$ cat src/rtl/dcache_miss_controller.sv
// Miss/refill sequencer for a direct-mapped, write-through, no-write-allocate data cache.
// Optional read hit/miss performance counters are enabled by defining DCACHE_PERF_CNT_EN.
module dcache_miss_controller #(
  parameter int WORDS_PER_BLOCK = 4,
  parameter int IDX_W           = 2,
  parameter int CNT_W           = 16
) (
  input  logic             clk,
  input  logic             rst_n,
  input  logic             req,
  input  logic             req_we,
  output logic             ready,
  output logic             adr_en,
  input  logic             hit,
  output logic             out_en,
  output logic             cache_we,
  output logic             mem_sel,
  output logic             valid_clr,
  output logic             valid_set,
  output logic [IDX_W-1:0] word_idx,
  output logic             mem_start,
  output logic             mem_we,
  input  logic             mem_ready,
  output logic [CNT_W-1:0] hit_cnt,
  output logic [CNT_W-1:0] miss_cnt
);

  typedef enum logic [3:0] {
    S_IDLE    = 4'd0,
    S_LATCH   = 4'd1,
    S_LOOKUP  = 4'd2,
    S_RF_REQ  = 4'd3,
    S_RF_WAIT = 4'd4,
    S_RF_WR   = 4'd5,
    S_RD_OUT  = 4'd6,
    S_WR_REQ  = 4'd7,
    S_WR_WAIT = 4'd8,
    S_DONE    = 4'd9
  } state_t;

  localparam logic [IDX_W-1:0] LAST_IDX = IDX_W'(WORDS_PER_BLOCK - 1);
  localparam logic [IDX_W-1:0] IDX_ONE  = IDX_W'(1);
  localparam logic [IDX_W-1:0] IDX_ZERO = {IDX_W{1'b0}};

  state_t           state_r, state_s;
  logic [IDX_W-1:0] word_idx_r, word_idx_s;
  logic             req_we_r;

  // State, refill word index and captured access direction
  always_ff @(posedge clk) begin
    if (!rst_n) begin
      state_r    <= S_IDLE;
      word_idx_r <= IDX_ZERO;
      req_we_r   <= 1'b0;
    end else begin
      state_r    <= state_s;
      word_idx_r <= word_idx_s;
      if (state_r == S_IDLE && req) begin
        req_we_r <= req_we;
      end else begin
        req_we_r <= req_we_r;
      end
    end
  end

  // Next-state and word index sequencing
  always_comb begin
    state_s    = state_r;
    word_idx_s = word_idx_r;
    case (state_r)
      S_IDLE: begin
        if (req) state_s = S_LATCH;
        else     state_s = S_IDLE;
      end
      S_LATCH: state_s = S_LOOKUP;
      S_LOOKUP: begin
        if (req_we_r) begin
          state_s = S_WR_REQ;
        end else if (hit) begin
          state_s = S_RD_OUT;
        end else begin
          state_s    = S_RF_REQ;
          word_idx_s = IDX_ZERO;
        end
      end
      S_RF_REQ: state_s = S_RF_WAIT;
      S_RF_WAIT: begin
        if (mem_ready) state_s = S_RF_WR;
        else           state_s = S_RF_WAIT;
      end
      S_RF_WR: begin
        if (word_idx_r == LAST_IDX) begin
          word_idx_s = IDX_ZERO;
          state_s    = S_RD_OUT;
        end else begin
          word_idx_s = word_idx_r + IDX_ONE;
          state_s    = S_RF_REQ;
        end
      end
      S_RD_OUT: state_s = S_DONE;
      S_WR_REQ: state_s = S_WR_WAIT;
      S_WR_WAIT: begin
        if (mem_ready) state_s = S_DONE;
        else           state_s = S_WR_WAIT;
      end
      S_DONE:  state_s = S_IDLE;
      default: state_s = S_IDLE;
    endcase
  end

  // Moore output decode; only the write-through cache update looks at hit
  always_comb begin
    ready     = 1'b0;
    adr_en    = 1'b0;
    out_en    = 1'b0;
    cache_we  = 1'b0;
    mem_sel   = 1'b0;
    valid_clr = 1'b0;
    valid_set = 1'b0;
    mem_start = 1'b0;
    mem_we    = 1'b0;
    case (state_r)
      S_LATCH: adr_en = 1'b1;
      S_RF_REQ: begin
        mem_start = 1'b1;
        mem_sel   = 1'b1;
        if (word_idx_r == IDX_ZERO) valid_clr = 1'b1;
        else                        valid_clr = 1'b0;
      end
      S_RF_WR: begin
        cache_we = 1'b1;
        mem_sel  = 1'b1;
        if (word_idx_r == LAST_IDX) valid_set = 1'b1;
        else                        valid_set = 1'b0;
      end
      S_RD_OUT: out_en = 1'b1;
      S_WR_REQ: begin
        mem_start = 1'b1;
        mem_we    = 1'b1;
        if (hit) cache_we = 1'b1;
        else     cache_we = 1'b0;
      end
      S_DONE:  ready = 1'b1;
      default: ready = 1'b0;
    endcase
  end

  assign word_idx = word_idx_r;

`ifdef DCACHE_PERF_CNT_EN
  localparam logic [CNT_W-1:0] CNT_ONE = CNT_W'(1);
  localparam logic [CNT_W-1:0] CNT_MAX = {CNT_W{1'b1}};

  logic [CNT_W-1:0] hit_cnt_r, miss_cnt_r;

  // Saturating read hit/miss counters, bumped once per read lookup
  always_ff @(posedge clk) begin
    if (!rst_n) begin
      hit_cnt_r  <= {CNT_W{1'b0}};
      miss_cnt_r <= {CNT_W{1'b0}};
    end else if (state_r == S_LOOKUP && !req_we_r) begin
      if (hit && hit_cnt_r != CNT_MAX)   hit_cnt_r  <= hit_cnt_r + CNT_ONE;
      if (!hit && miss_cnt_r != CNT_MAX) miss_cnt_r <= miss_cnt_r + CNT_ONE;
    end
  end

  assign hit_cnt  = hit_cnt_r;
  assign miss_cnt = miss_cnt_r;
`else
  assign hit_cnt  = {CNT_W{1'b0}};
  assign miss_cnt = {CNT_W{1'b0}};
`endif

endmodule
$ cat config.mk
export PLATFORM = asap7
export DESIGN_NAME = dcache_miss_controller
export DESIGN_NICKNAME = d
export VERILOG_FILES = /design/src/rtl/dcache_miss_controller.sv
export SDC_FILE = /design/constraint.sdc
export NUM_CORES = 1
export LEC_CHECK = 0
export ABC_CLOCK_PERIOD_IN_PS = 650
export BUFFER_PORTS_ARGS = -buffer_cell BUFx2_ASAP7_75t_R
export CAP_MARGIN = 20
export CORE_UTILIZATION = 47
export CORNER = WC
export DETAILED_ROUTE_END_ITERATION = 7
export GPL_TIMING_DRIVEN = 0
export PLACE_DENSITY = 0.85
export SLEW_MARGIN = 30
export SYNTH_ARGS = -nofsm -noshare
export SYNTH_HDL_FRONTEND = slang
export SYNTH_SLANG_ARGS = --single-unit
$ cat constraint.sdc
# times in ps, capacitances in fF
create_clock -name clk -period 650 [get_ports clk]
set_input_delay 32.5 -clock clk [delete_from_list [all_inputs] [get_ports clk]]
set_output_delay 32.5 -clock clk [all_outputs]
set_load 1 [all_outputs]
After elaboration in Yosys (flattened, before gate mapping)

Cells that the tools add are included.

Bits in registers: 7
Input port bits: 6
Output and inout port bits: 43

$add $sub $neg: 1
Equality and inequality tests: 12
Muxes and demuxes: 23
Reductions and logical operators: 7

Operator list:

| operator            | number |
|---|---|
| $pmux 4 s9          | 1 |
| $eq 4x3->1 const B  | 4 |
| $mux 1              | 14 |
| $mux 3              | 3 |
| $eq 4x2->1 const B  | 2 |
| $eq 4x4->1 const B  | 2 |
| $mux 2              | 3 |
| $eq 4x1->1 const B  | 1 |
| $logic_not 4->1     | 1 |
| $ne 2x2->1 const B  | 2 |
| $pmux 2 s2          | 1 |
| $reduce_or 2->1     | 2 |
| $reduce_and 3->1    | 1 |
| $add 2x1->2 const B | 1 |
| $eq 2x2->1 const B  | 1 |
| $logic_not 2->1     | 1 |
| $pmux 1 s2          | 1 |
| $reduce_bool 2->1   | 1 |
| $logic_and 1x1->1   | 1 |

Logic depth before layout (Yosys ltp)

Gate-level depths: netlist of run 1.

Depth after elaboration: 3
Mapped depth: 5

Least setup slack after synthesis of run 1

OpenSTA, ideal clock, no wires.

Path type: register to register
Start: register state_r[0]
End: register word_idx_r[1], in the netlist word_idx[1]
Arrival: 289.1 ps
Setup slack: 334.1 ps
Stages on the path, launching flop included: 6
Path buffers: 1
Clock period less this slack: 315.9 ps
Cell sequence: DFFHQNx1 -> INVx1 -> AND4x1 -> AO21x1 -> OA211x2 -> BUFx6f

Cells in the longest elaborated chain, start to end: 3
Elaborated cells on any way between the ends: 7
Those cells by class: 4 x eq/ne; 1 x mux; 2 x reduce/logical

RTL lines:

| element                                                   | RTL line | text |
|---|---|---|
| start: declaration                                        | 45       | `state_t state_r, state_s;` |
| start signal: assignment                                  | 56       | `state_r <= state_s;` |
| $eq 4x2->1 or $eq 4x3->1 (tied branches)                  | 70       | `case (state_r)` |
| $ne 2x2->1 (no line) or $reduce_bool 2->1 (tied branches) | n/a      |  |
| $reduce_and 3->1 (no line)                                | n/a      |  |
| end signal: assignment                                    | 57       | `word_idx_r <= word_idx_s;` |
| end: declaration                                          | 46       | `logic [IDX_W-1:0] word_idx_r, word_idx_s;` |

Parallel ways exist; a longest one is shown, timed or not.
A chain may end at the register's enable or synchronous reset.

Worst setup path after layout of run 1

Start: register state_r[0]
End: output port valid_set

Cells in the longest elaborated chain, start to end: 2

RTL lines:

| element          | RTL line | text |
|---|---|---|
| $eq 4x3->1       | 122      | `case (state_r)` |
| $mux 1           | 122      |  |
| end: declaration | 19       | `output logic valid_set,` |

Every way passes these cells.

==> results of run 1 <==
metrics by stage:
step,utilization (%),std cells,hold slack [ps]
floorplan,-,131,36.4
global route,69.9,183,14.9
finish,69.9,183,16.5
detailed placement,68.4,179,80.5
global placement,68.4,179,79.4
CTS,69.9,183,18.7
critical path, stage by stage, from the launching register on:
cell	delay, ps
DFFHQNx1	89
INVx1	50
AND4x1	81
AND2x2	39
BUFx2	26
final cells by class:
cell class,instances,area share [%]
Buffer,38,21.6
Clock buffer,4,2.13
Inverter,8,2.56
Multi-Input combinational cell,46,33.2
Sequential cell,7,14.9
Tap cell,32,6.82
Tie cell,32,10.2
Timing Repair Buffer,16,8.52
power groups by stage:
stage                     Clock, mW  Sequential, mW  Combinational (mW)
after global placement            0          0.0130              0.0175
final                       0.00863          0.0127              0.0180
after CTS                   0.00865          0.0127              0.0178
after detailed placement          0          0.0131              0.0177
after global routing        0.00935          0.0128              0.0189
after floorplan                   0          0.0130              0.0152
routing by layer:
metal  wire, µm  GRT usage (%)  vias up
M1            -              -      375
M2           66           11.8      421
M3           95           11.2       80
M4           35           5.35       29
M5           18           3.45        0
M6            0              0        0
M7            0              0        -
flip-flops by register name (all words and copies together), names as in the netlist:
name and flops:
word_idx 2, state_r 4, req_we_r 1
path summary, 6_finish.rpt:
kind                      end  slack, ps  cells after the start
setup / recovery    valid_set        275                      4
hold / removal     state_r[2]         16                      2
setup reg to reg  word_idx[1]        313                      5
hold reg to reg   word_idx[0]        115                      1
placed cells by master, fill, tap and decap left out, drive strengths merged:
| cell | n |
|---|---|
| AO21 | 9 |
| OR3 | 2 |
| AND2 | 4 |
| NOR2 | 2 |
| OA31 | 1 |
| TIELO | 32 |
| NAND2 | 2 |
| INV | 8 |
| OA211 | 4 |
| OAI21 | 1 |
| OR5 | 1 |
| OR4 | 2 |
| DFFHQN | 7 |
| BUF | 58 |
| OA21 | 4 |
| AND3 | 8 |
| AND4 | 6 |
kinds of logic (layout without fill, tap and decap cells):
kind of cell	after synthesis	in the layout
AO/OA/AOI/OAI	19	19
other	1	32
AND/OR/NAND/NOR	27	27
buffers and inverters	46	66
flip-flops	7	7
==> results summary, run 1 <==
The flow ran to the end, and the final reports show no timing, DRC or antenna violations. The number of core rows is 16. The biggest area contributor in the post-synthesis netlist is BUFx2.

The transition time of the tightest slew-check pin is 76.4 ps. The cell area power density is 2880 mW/mm². The number of input and output port buffers inserted came out at 16. The fill cell total of the finished layout came out at 119. The clock-pin slew of the registers on the worst-case setup and hold paths came out at 24 ps.

In this run switching power makes up 33.4% of total power. The number of nets at the end of the flow is 158. The maximum number of pins on one net before global-route repair came out at 11. The detail-routed net length per standard cell is 1.17 µm. By instance count, the leading cell after synthesis is BUFx2. The synthesized netlist cell count is 100. The number of levels in the clock H-tree came out at 1. Across the VDD grid, the largest voltage drop is 1.48 mV. The starting density of the core came out at 50.7%. Clock tree synthesis selected as its root buffer the cell BUFx2.

The clock network fraction of design power came out at 21.9%. The average cell area after synthesis is 0.0994 µm². The y dimension of the die is 6.60 µm.

Setup violations remaining at the end of the flow were counted as 0. The number of endpoints with negative hold slack in the final report came out at 0. The commonest cells after synthesis are 35 x BUFx2, 9 x AO21x1, 8 x AND3x1, 8 x INVx1, 7 x DFFHQNx1. For this run, the leading register cell type out of synthesis is DFFHQNx1.

The detailed router's first-iteration violation count came out at 9. The worst clock skew came out at 3.13 ps. Clock latency on the worst-skew pair, taken at its later pin, is 55 ps. Combinational logic burns 45.8% of the power. The worst setup path is launched from a flip-flop.

Ranked by total cell area, the synthesized netlist is headed by BUFx2 26%, DFFHQNx1 21%, AO21x1 7.9%, AND3x1 7.0%, OA211x2 4.7%. The number of clock buffers inserted by TritonCTS came out at 3. TritonCTS built the clock tree. The post-route antenna net violation count is 0. The global routing usage summed across all routing layers came out at 6.40%. The proportion of layout cells with a drive suffix above 1 is 49.0%. The number of buffers on the longest clock path came out at 2. The number of buffers inserted for hold repair after clock tree synthesis came out at 0.

The critical path arrival is 342 ps. The finished layout cell area is 13.7 µm². The DRC violations left is 0.

Sequential elements use 20.5% of the synthesized area. Along the worst path, the maximum fanout reaches 7. The number of warning messages in the yosys log came out at 1. By area, the combinational part of the netlist is dominated by buffers and inverters. The total power after layout came out at 0.0394 mW. The leakage power summed over all cells came out at 214 nW.

The worst path setup slack after routing came out at 275 ps. In this run the cell area of the synthesized design comes to 9.94 µm². The synthesized netlist devotes 0% of its cell area to XOR and XNOR gates. Summed over all nets, the switching power comes to 0.0132 mW. After detailed routing, the number of vias per cell comes to 4.95.

The first-pass GRT wire length came out at 353 µm. The number of storage elements in the synthesis netlist came out at 7. The max capacitance violation total came out at 0. The core outline area is 19.6 µm². The multi-input combinational cells in the finished layout cover a total of 4.55 µm². The worst min-delay path startpoint is rst_n. The data required time of the critical path came out at 618 ps. The share of the synthesized area in the top cell type came out at 25.7%. The number of buffers inserted to repair setup after CTS is 0. The worst relative slew slack came out at 76.1%. The final RePlAce weighted congestion came out at 0.509. Of the total synthesized cell area, the portion taken by full adders, half adders and majority gates is 0%. The count of final max-slew check failures is 0. The cell-internal power is 0.0260 mW. The sequential cell area is 2.04 µm².

The estimated wirelength of the detail-placed design is 183 µm. The count of different cell masters after synthesis is 20. In this run the critical register-to-register path is launched from state_r[0]. The total negative slack came out at 0 ps.

The worst slack at placement is 309 ps. The total clock sinks came out at 7. The final routed wirelength across all metal layers is 215 µm. The worst path uses 57.7% of the clock period. Setup repair after global routing left no endpoint under its margin. The area enclosed by the die boundary is 43.5 µm². For this block, the via count after detailed routing is 905.

The number of gates resized after CTS was 0. The worst setup path startpoint is state_r[0]. The synthesized-area fraction occupied by and/or/nand/nor cells came out at 25.7%. The total grt overflow came out at 0. The die width came out at 6.60 µm. 0 antenna diodes ended up in the layout. The final critical delay including setup and external delays is 375 ps.

Summing all placed instances gives a cell area of 13.4 µm². Summing the areas of all compound-gate instances in the mapped netlist gives 20.1% of the synthesized area. The tightest min-delay check is of the input port to flip-flop type. From synthesis to final layout, the design area changed by 37.7%. The first detailed-routing pass ran for 3 iterations.

STA classifies the critical path endpoint as an output pin. The via count of the first global-routing pass came out at 894. By startpoint and endpoint, the worst setup path is classified as flip-flop to output pin. Sequential cells account for 32.3% of the total power. The achievable frequency came out at 2.67 GHz.

49 I/O pins were placed. The post-synthesis async set-or-reset flop share is 0%.
Note: power is estimated with default switching activity, not from simulation.
==> run 2: changes to the inputs <==
Settings changed: ABC_CLOCK_PERIOD_IN_PS 650 to 350, CORE_UTILIZATION 47 to 44, PLACE_DENSITY 0.85 to 0.81.
Clock period 650 ps to 350 ps, I/O delays scaled along.
==> results summary, run 2 (synthesis results as in run 1) <==
The worst hold path begins at rst_n. The count of final max-slew check failures came to 0. The number of levels in the clock H-tree is 1. STA puts the critical path data required time at 333 ps. The peak supply drop is 2.52 mV. In the routed design, unresolved DRC markers number 0. The number of clock buffers inserted by TritonCTS is 3.

The via count of the first global-routing pass came out at 892. The reg2reg setup slack came out at 32 ps. Global routing finished with a remaining overflow of 0. The critical path goes through BUFx3 > AND2x2 > AND4x1 > BUFx2. The detailed-route via count is 909. The largest register by flop count is state_r.

The area enclosed by the die boundary came out at 45.6 µm². In the layout the commonest cells are 54 x BUFx2, 32 x TIELOx1, 9 x AO21x1, 8 x AND3x1. The number of core rows is 17.

The number of buffers inserted to repair setup after CTS came out at 0. In this run the clock root is driven by a BUFx2. The worst hold path stage count came out at 2. The reg-to-reg critical path endpoint is word_idx[1].

Summed over all nets, the half-perimeter wirelength after detailed placement is 178 µm. After the last flow step, the layout net total stands at 158. The relative area change from synthesis to final layout is 38.7%. The final critical-path share of the clock period came out at 96.0%. The proportion of layout cells with a drive suffix above 1 came out at 50.3%. The first-pass GRT wire length is 347 µm.

The total clock sinks came out at 7. In this run the tightest slew margin relative to its limit is 77.0%. Using the TritonRoute via totals, the vias-per-cell ratio works out to 4.91. The number of endpoints with negative hold slack in the final report came out at 0. The M2 wire length came out at 66 µm. The total negative slack is 0 ps.

The detail route stage leaves a number of antenna-violating nets equal to 0. The setup path with the least slack is of type flip-flop to output pin. In this run the horizontal extent of the chip is 6.75 µm. The worst hold path belongs to the class input port to flip-flop. STA classifies the critical path startpoint as a flip-flop.

For this run, the slowest stage of the critical path takes 97 ps. The global routing usage summed across all routing layers came out at 6.18%. The clock-pin slew of the registers on the worst-case setup and hold paths is 25 ps. The final RePlAce weighted congestion is 0.480. The floorplan step set the die height to 6.75 µm.

The routed length on M3 came out at 90 µm. The final routed wirelength across all metal layers came out at 214 µm. The M4 wirelength from detailed routing is 34 µm. The number of flip-flops in the largest register is 4.

The number of inserted diodes came out at 0. The TritonCTS clock tree is built. The achievable frequency is 2.98 GHz. The clock latency reported for the late side of the worst-skew pair came out at 56 ps. The final critical delay including setup and external delays came out at 336 ps. The count of endpoints failing setup in the final report is 0. Leaving out fill and tap cells, the most frequent cell in the layout is BUFx2. The maximum fanout count along the critical path came out at 10. For this design the static power due to leakage is 217 nW. The clock passes through at most 2 buffers. The path with the worst hold slack has its endpoint at state_r[1]. In this run the critical register-to-register path is launched from state_r[1].

Setup repair after global routing left no endpoint under its margin. The top-level I/O count came out at 49. The highest-delay cell along the critical path is DFFHQNx1. Entering global routing, the biggest net connects 11 pins. The worst clock skew is 3.89 ps.

The critical path arrival came out at 318 ps. The detailed router's first-iteration violation count came out at 25. Once layout is complete, the utilization of the core stands at 64.0%. The cell area power density is 5290 mW/mm².

Counting the fill cells in the layout gives 140. The worst reg-to-reg path cell count is 5. The transition time of the tightest slew-check pin came out at 73.5 ps.

Once the floorplan was initialized, standard cells occupied 46.1% of the core. The flow ran to the end, and the final reports show no timing, DRC or antenna violations. The detail-routed net length per standard cell is 1.16 µm. The max capacitance violation total is 0. The worst setup path is captured at an output pin. Before antenna repair, the detailed router went through 2 iterations.

In this run the standard cell core region covers 21.6 µm². Input and output buffers added on the ports amount to 16.
[run 2: repair_timing]
action                     4_1_cts  5_1_grt
hold buffers                     0        0
setup endpoints to repair        3        4
gates cloned                     0        0
gates resized for setup          2        1
[run 2: report_power, final]
part,switching (mW),internal [mW]
clock,0.00707,0.00894
sequential,0.00160,0.0221
combinational,0.0157,0.0173
total,0.0244,0.0484
[run 2: final cells by class]
cell class / instances / area (µm²) / area share [%]
well taps: 34 / 0.991 / 7.19
repair buffers: 16 / 1.17 / 8.46
clock buffers: 4 / 0.292 / 2.11
flip-flops and latches: 7 / 2.04 / 14.8
tie cells: 32 / 1.40 / 10.1
inverters: 8 / 0.365 / 2.64
multi-input cells: 46 / 4.56 / 33.1
plain buffers: 38 / 2.97 / 21.6
[run 2: worst max-delay path by stage]
stage	start	endpoint	slack [ps]	cells after the start
after detailed placement	state_r[0]	word_idx[1]	9	5
final	state_r[3]	valid_clr	14	4
after global placement	state_r[0]	word_idx[1]	11	5
after global routing	state_r[3]	valid_clr	0.7	4
after floorplan	state_r[0]	word_idx[1]	34	5
after CTS	state_r[3]	valid_clr	3	4
[run 2: metrics by stage]
step / hold WS, ps / total power [mW] / instance area (µm²) / instances / setup WS [ps]
5_1_grt: 1.92 / 0.0759 / 13.8 / 185 / 0.657
3_5_place_dp: 64.6 / 0.0568 / 13.5 / 181 / 9.28
6_report: 2.77 / 0.0730 / 13.8 / 185 / 14.0
4_1_cts: 2.70 / 0.0727 / 13.8 / 185 / 3.43
3_3_place_gp: 64.3 / 0.0564 / 13.5 / 181 / 11.3
2_1_floorplan: 21.4 / 0.0520 / 11.3 / 131 / 34.1
[run 2: metal layers]
metal | share of wire (%) | GRT usage, % | vias to the layer above
M3 | 42 | 11.3 | 83
M6 | 0 | 0 | 0
M7 | 0 | 0 | -
M5 | 10 | 3.84 | 0
M1 | - | - | 375
M4 | 16 | 5.29 | 30
M2 | 31 | 10.4 | 421
[run 2: worst max-delay path: cells and delay by family (launching register included)]
kind	cells	cell delay (ps)
buf+inv	2	81
simple gates	2	85
flops	1	97
==> run 3: changes to the inputs <==
Settings changed: ABC_CLOCK_PERIOD_IN_PS 350 to 300, CORE_UTILIZATION 44 to 39, PLACE_DENSITY 0.81 to 0.76.
Clock period 350 ps to 300 ps, I/O delays scaled along.
==> results summary, run 3 (synthesis results as in run 1) <==
The first-pass GRT wire length is 340 µm. The number of nets at the end of the flow is 171. The maximum number of pins on one net before global-route repair is 11. The number of endpoints with negative hold slack in the final report came out at 0. Clock-pin slew was measured on the worst setup and hold paths at 24 ps. Fill cells in the final layout number 147. The register with the most flip-flops in the final layout is state_r. The final RePlAce weighted congestion is 0.471. The global routing usage summed across all routing layers came out at 5.33%. The worst relative slew slack came out at 78.3%. The detailed router's first-iteration violation count is 9. Setup repair after global routing could not meet its margin everywhere.

The beginning of the worst register-to-register path is state_r[1]. The analysis attributes to cell leakage a power of 246 nW. The critical path arrival is 312 ps. The iteration count of the initial detailed-routing pass is 4.

The achievable frequency is 3.06 GHz. The slowest stage of the critical path is the DFFHQNx1 cell. The post-route antenna net violation count is 0.

The worst hold path was traced through 3 stages. The placed instances occupy a cell area of 13.5 µm². TritonCTS built the clock tree. The kind of start point of the critical path is a flip-flop. The final critical-path share of the clock period came out at 109%.

Dividing total power by cell area gives a power density of 6180 mW/mm². The total negative slack came out at -185 ps. On the worst path, the slowest cell contributes a delay of 92 ps. The count of final max-slew check failures is 0. The reg2reg setup slack came out at -22 ps. The detail-routed net length per standard cell came out at 1.17 µm. Across all setup checks in the final design, the least slack found is -26.6 ps.

The number of buffers on the longest clock path came out at 2. After global routing the overflow that remains totals 0. The checks that failed: negative setup slack. The number of inserted diodes is 0. The DRC violations left came out at 0. The maximum fanout count along the critical path is 6. The top cell types in the final layout, fill and taps aside, are 59 x BUFx2, 32 x TIELOx1, 9 x AO21x1, 8 x AND3x1, 8 x BUFx3. The critical path is of the flip-flop to output pin type.

The worst clock skew came out at 3.58 ps. The multi-input logic area came out at 4.62 µm². The final routed wirelength across all metal layers is 233 µm. The finished cells cover 15.1 µm². The worst hold path begins at rst_n. The y dimension of the die came out at 7.05 µm. Traced cell by cell, the critical path runs through BUFx6f > AND4x2 > AND2x2 > BUFx3.

The routed design could run at a clock period as short as 327 ps. The class of the tightest hold or removal check is input port to flip-flop. The worst setup path is captured at an output pin. Measured in cells, the most critical reg-to-reg path has a length of 6. The starting density of the core is 40.7%. The peak supply drop came out at 2.77 mV. The core outline area is 24.4 µm². The proportion of layout cells with a drive suffix above 1 came out at 56.1%. The worst slack at placement came out at -16.1 ps.

The flow ran to the end, but the final reports show violations. In this run, CTS created clock tree buffers numbering 3. The endpoint of the worst hold path is state_r[1]. The data required time of the critical path is 285 ps. CTS placed an instance of BUFx2 at the clock tree root.

The register with the most flip-flops in the layout has 4 of them. The estimated wirelength of the detail-placed design is 178 µm. The via count of the first global-routing pass came out at 856. The number of levels in the clock H-tree came out at 1. The sequential cell area is 2.04 µm². The total clock sinks is 7. Leaving out fill and tap cells, the most frequent cell in the layout is BUFx2. The reg-to-reg critical path endpoint is req_we_r. The die width came out at 7.05 µm.

The relative area change from synthesis to final layout is 51.8%. The area enclosed by the die boundary came out at 49.7 µm². The count of endpoints failing setup in the final report is 10.

The detailed-route via count came out at 952. The total power after layout is 0.0932 mW. The max capacitance violation total is 0.

The number of core rows came out at 18. The per-cell via count in the routed design came out at 4.76. The number of input and output port buffers inserted is 16. The clock latency reported for the late side of the worst-skew pair came out at 55 ps. The top-level I/O count came out at 49. The transition time of the tightest slew-check pin is 69.6 ps.
run 3: cell types whose count changed in the layout (fill, tap and decap cells not counted):
| cell | change |
|---|---|
| BUFx3 | +7 |
| BUFx2 | +5 |
| BUFx6f | +2 |
| INVx1 | -2 |
| INVx2 | +2 |
| BUFx4f | -1 |
| NOR2x1 | -1 |
| NOR2x2 | +1 |
run 3: worst max-delay path by stage:
stage	start	endpoint	cells after the start
finish	state_r[1]	valid_set	4
global route	state_r[1]	valid_set	4
CTS	state_r[0]	valid_set	4
detailed placement	state_r[0]	word_idx[1]	5
global placement	state_r[0]	word_idx[1]	5
floorplan	state_r[1]	word_idx[1]	5
run 3: where the power goes:
group          internal [mW]  leakage, nW  total [mW]  switching (mW)
combinational         0.0260          224      0.0469          0.0206
clock                 0.0104         3.77      0.0185         0.00810
sequential            0.0258         18.4      0.0278         0.00200
total                 0.0622          246      0.0932          0.0307
run 3: area by class of cell:
type                            count  area share (%)
Multi-Input combinational cell     46            30.6
Buffer                             37            19.3
Timing Repair Buffer               30            15.7
Sequential cell                     7            13.5
Tie cell                           32            9.28
Tap cell                           36            6.96
Inverter                            8            2.61
Clock buffer                        4            1.93
run 3: layer usage:
metal | global-route usage, % | wire (µm) | share of wire, % | vias up
M7 | 0 | 0 | 0 | -
M6 | 0 | 0 | 0 | 0
M5 | 4.44 | 22 | 9.4 | 0
M4 | 3.26 | 36 | 15 | 28
M3 | 8.86 | 96 | 41 | 94
M2 | 10.2 | 78 | 33 | 429
M1 | - | - | - | 401
run 3: timing repair:
action | 4_1_cts | 5_1_grt
hold buffers | 1 | 0
setup buffers | 5 | 8
pin swaps | 4 | 5
endpoints found under the hold margin | 1 | 0
endpoints found under the setup margin | 9 | 13
resized for setup | 8 | 8
run 3: critical path: cells and delay by family (launching register included):
kind,cells,cell delay (ps)
AND/OR/NAND/NOR,2,101
flip-flops,1,92
buffers and inverters,2,62
run 3: metrics by stage:
step | instances | utilization [%] | hold WS (ps)
after floorplan | 131 | - | 18.9
after global placement | 183 | 55.5 | 62.4
after detailed placement | 183 | 55.5 | 62.4
after CTS | 192 | 58.5 | 25.5
after global routing | 200 | 61.8 | 25.6
final | 200 | 61.8 | 24.7
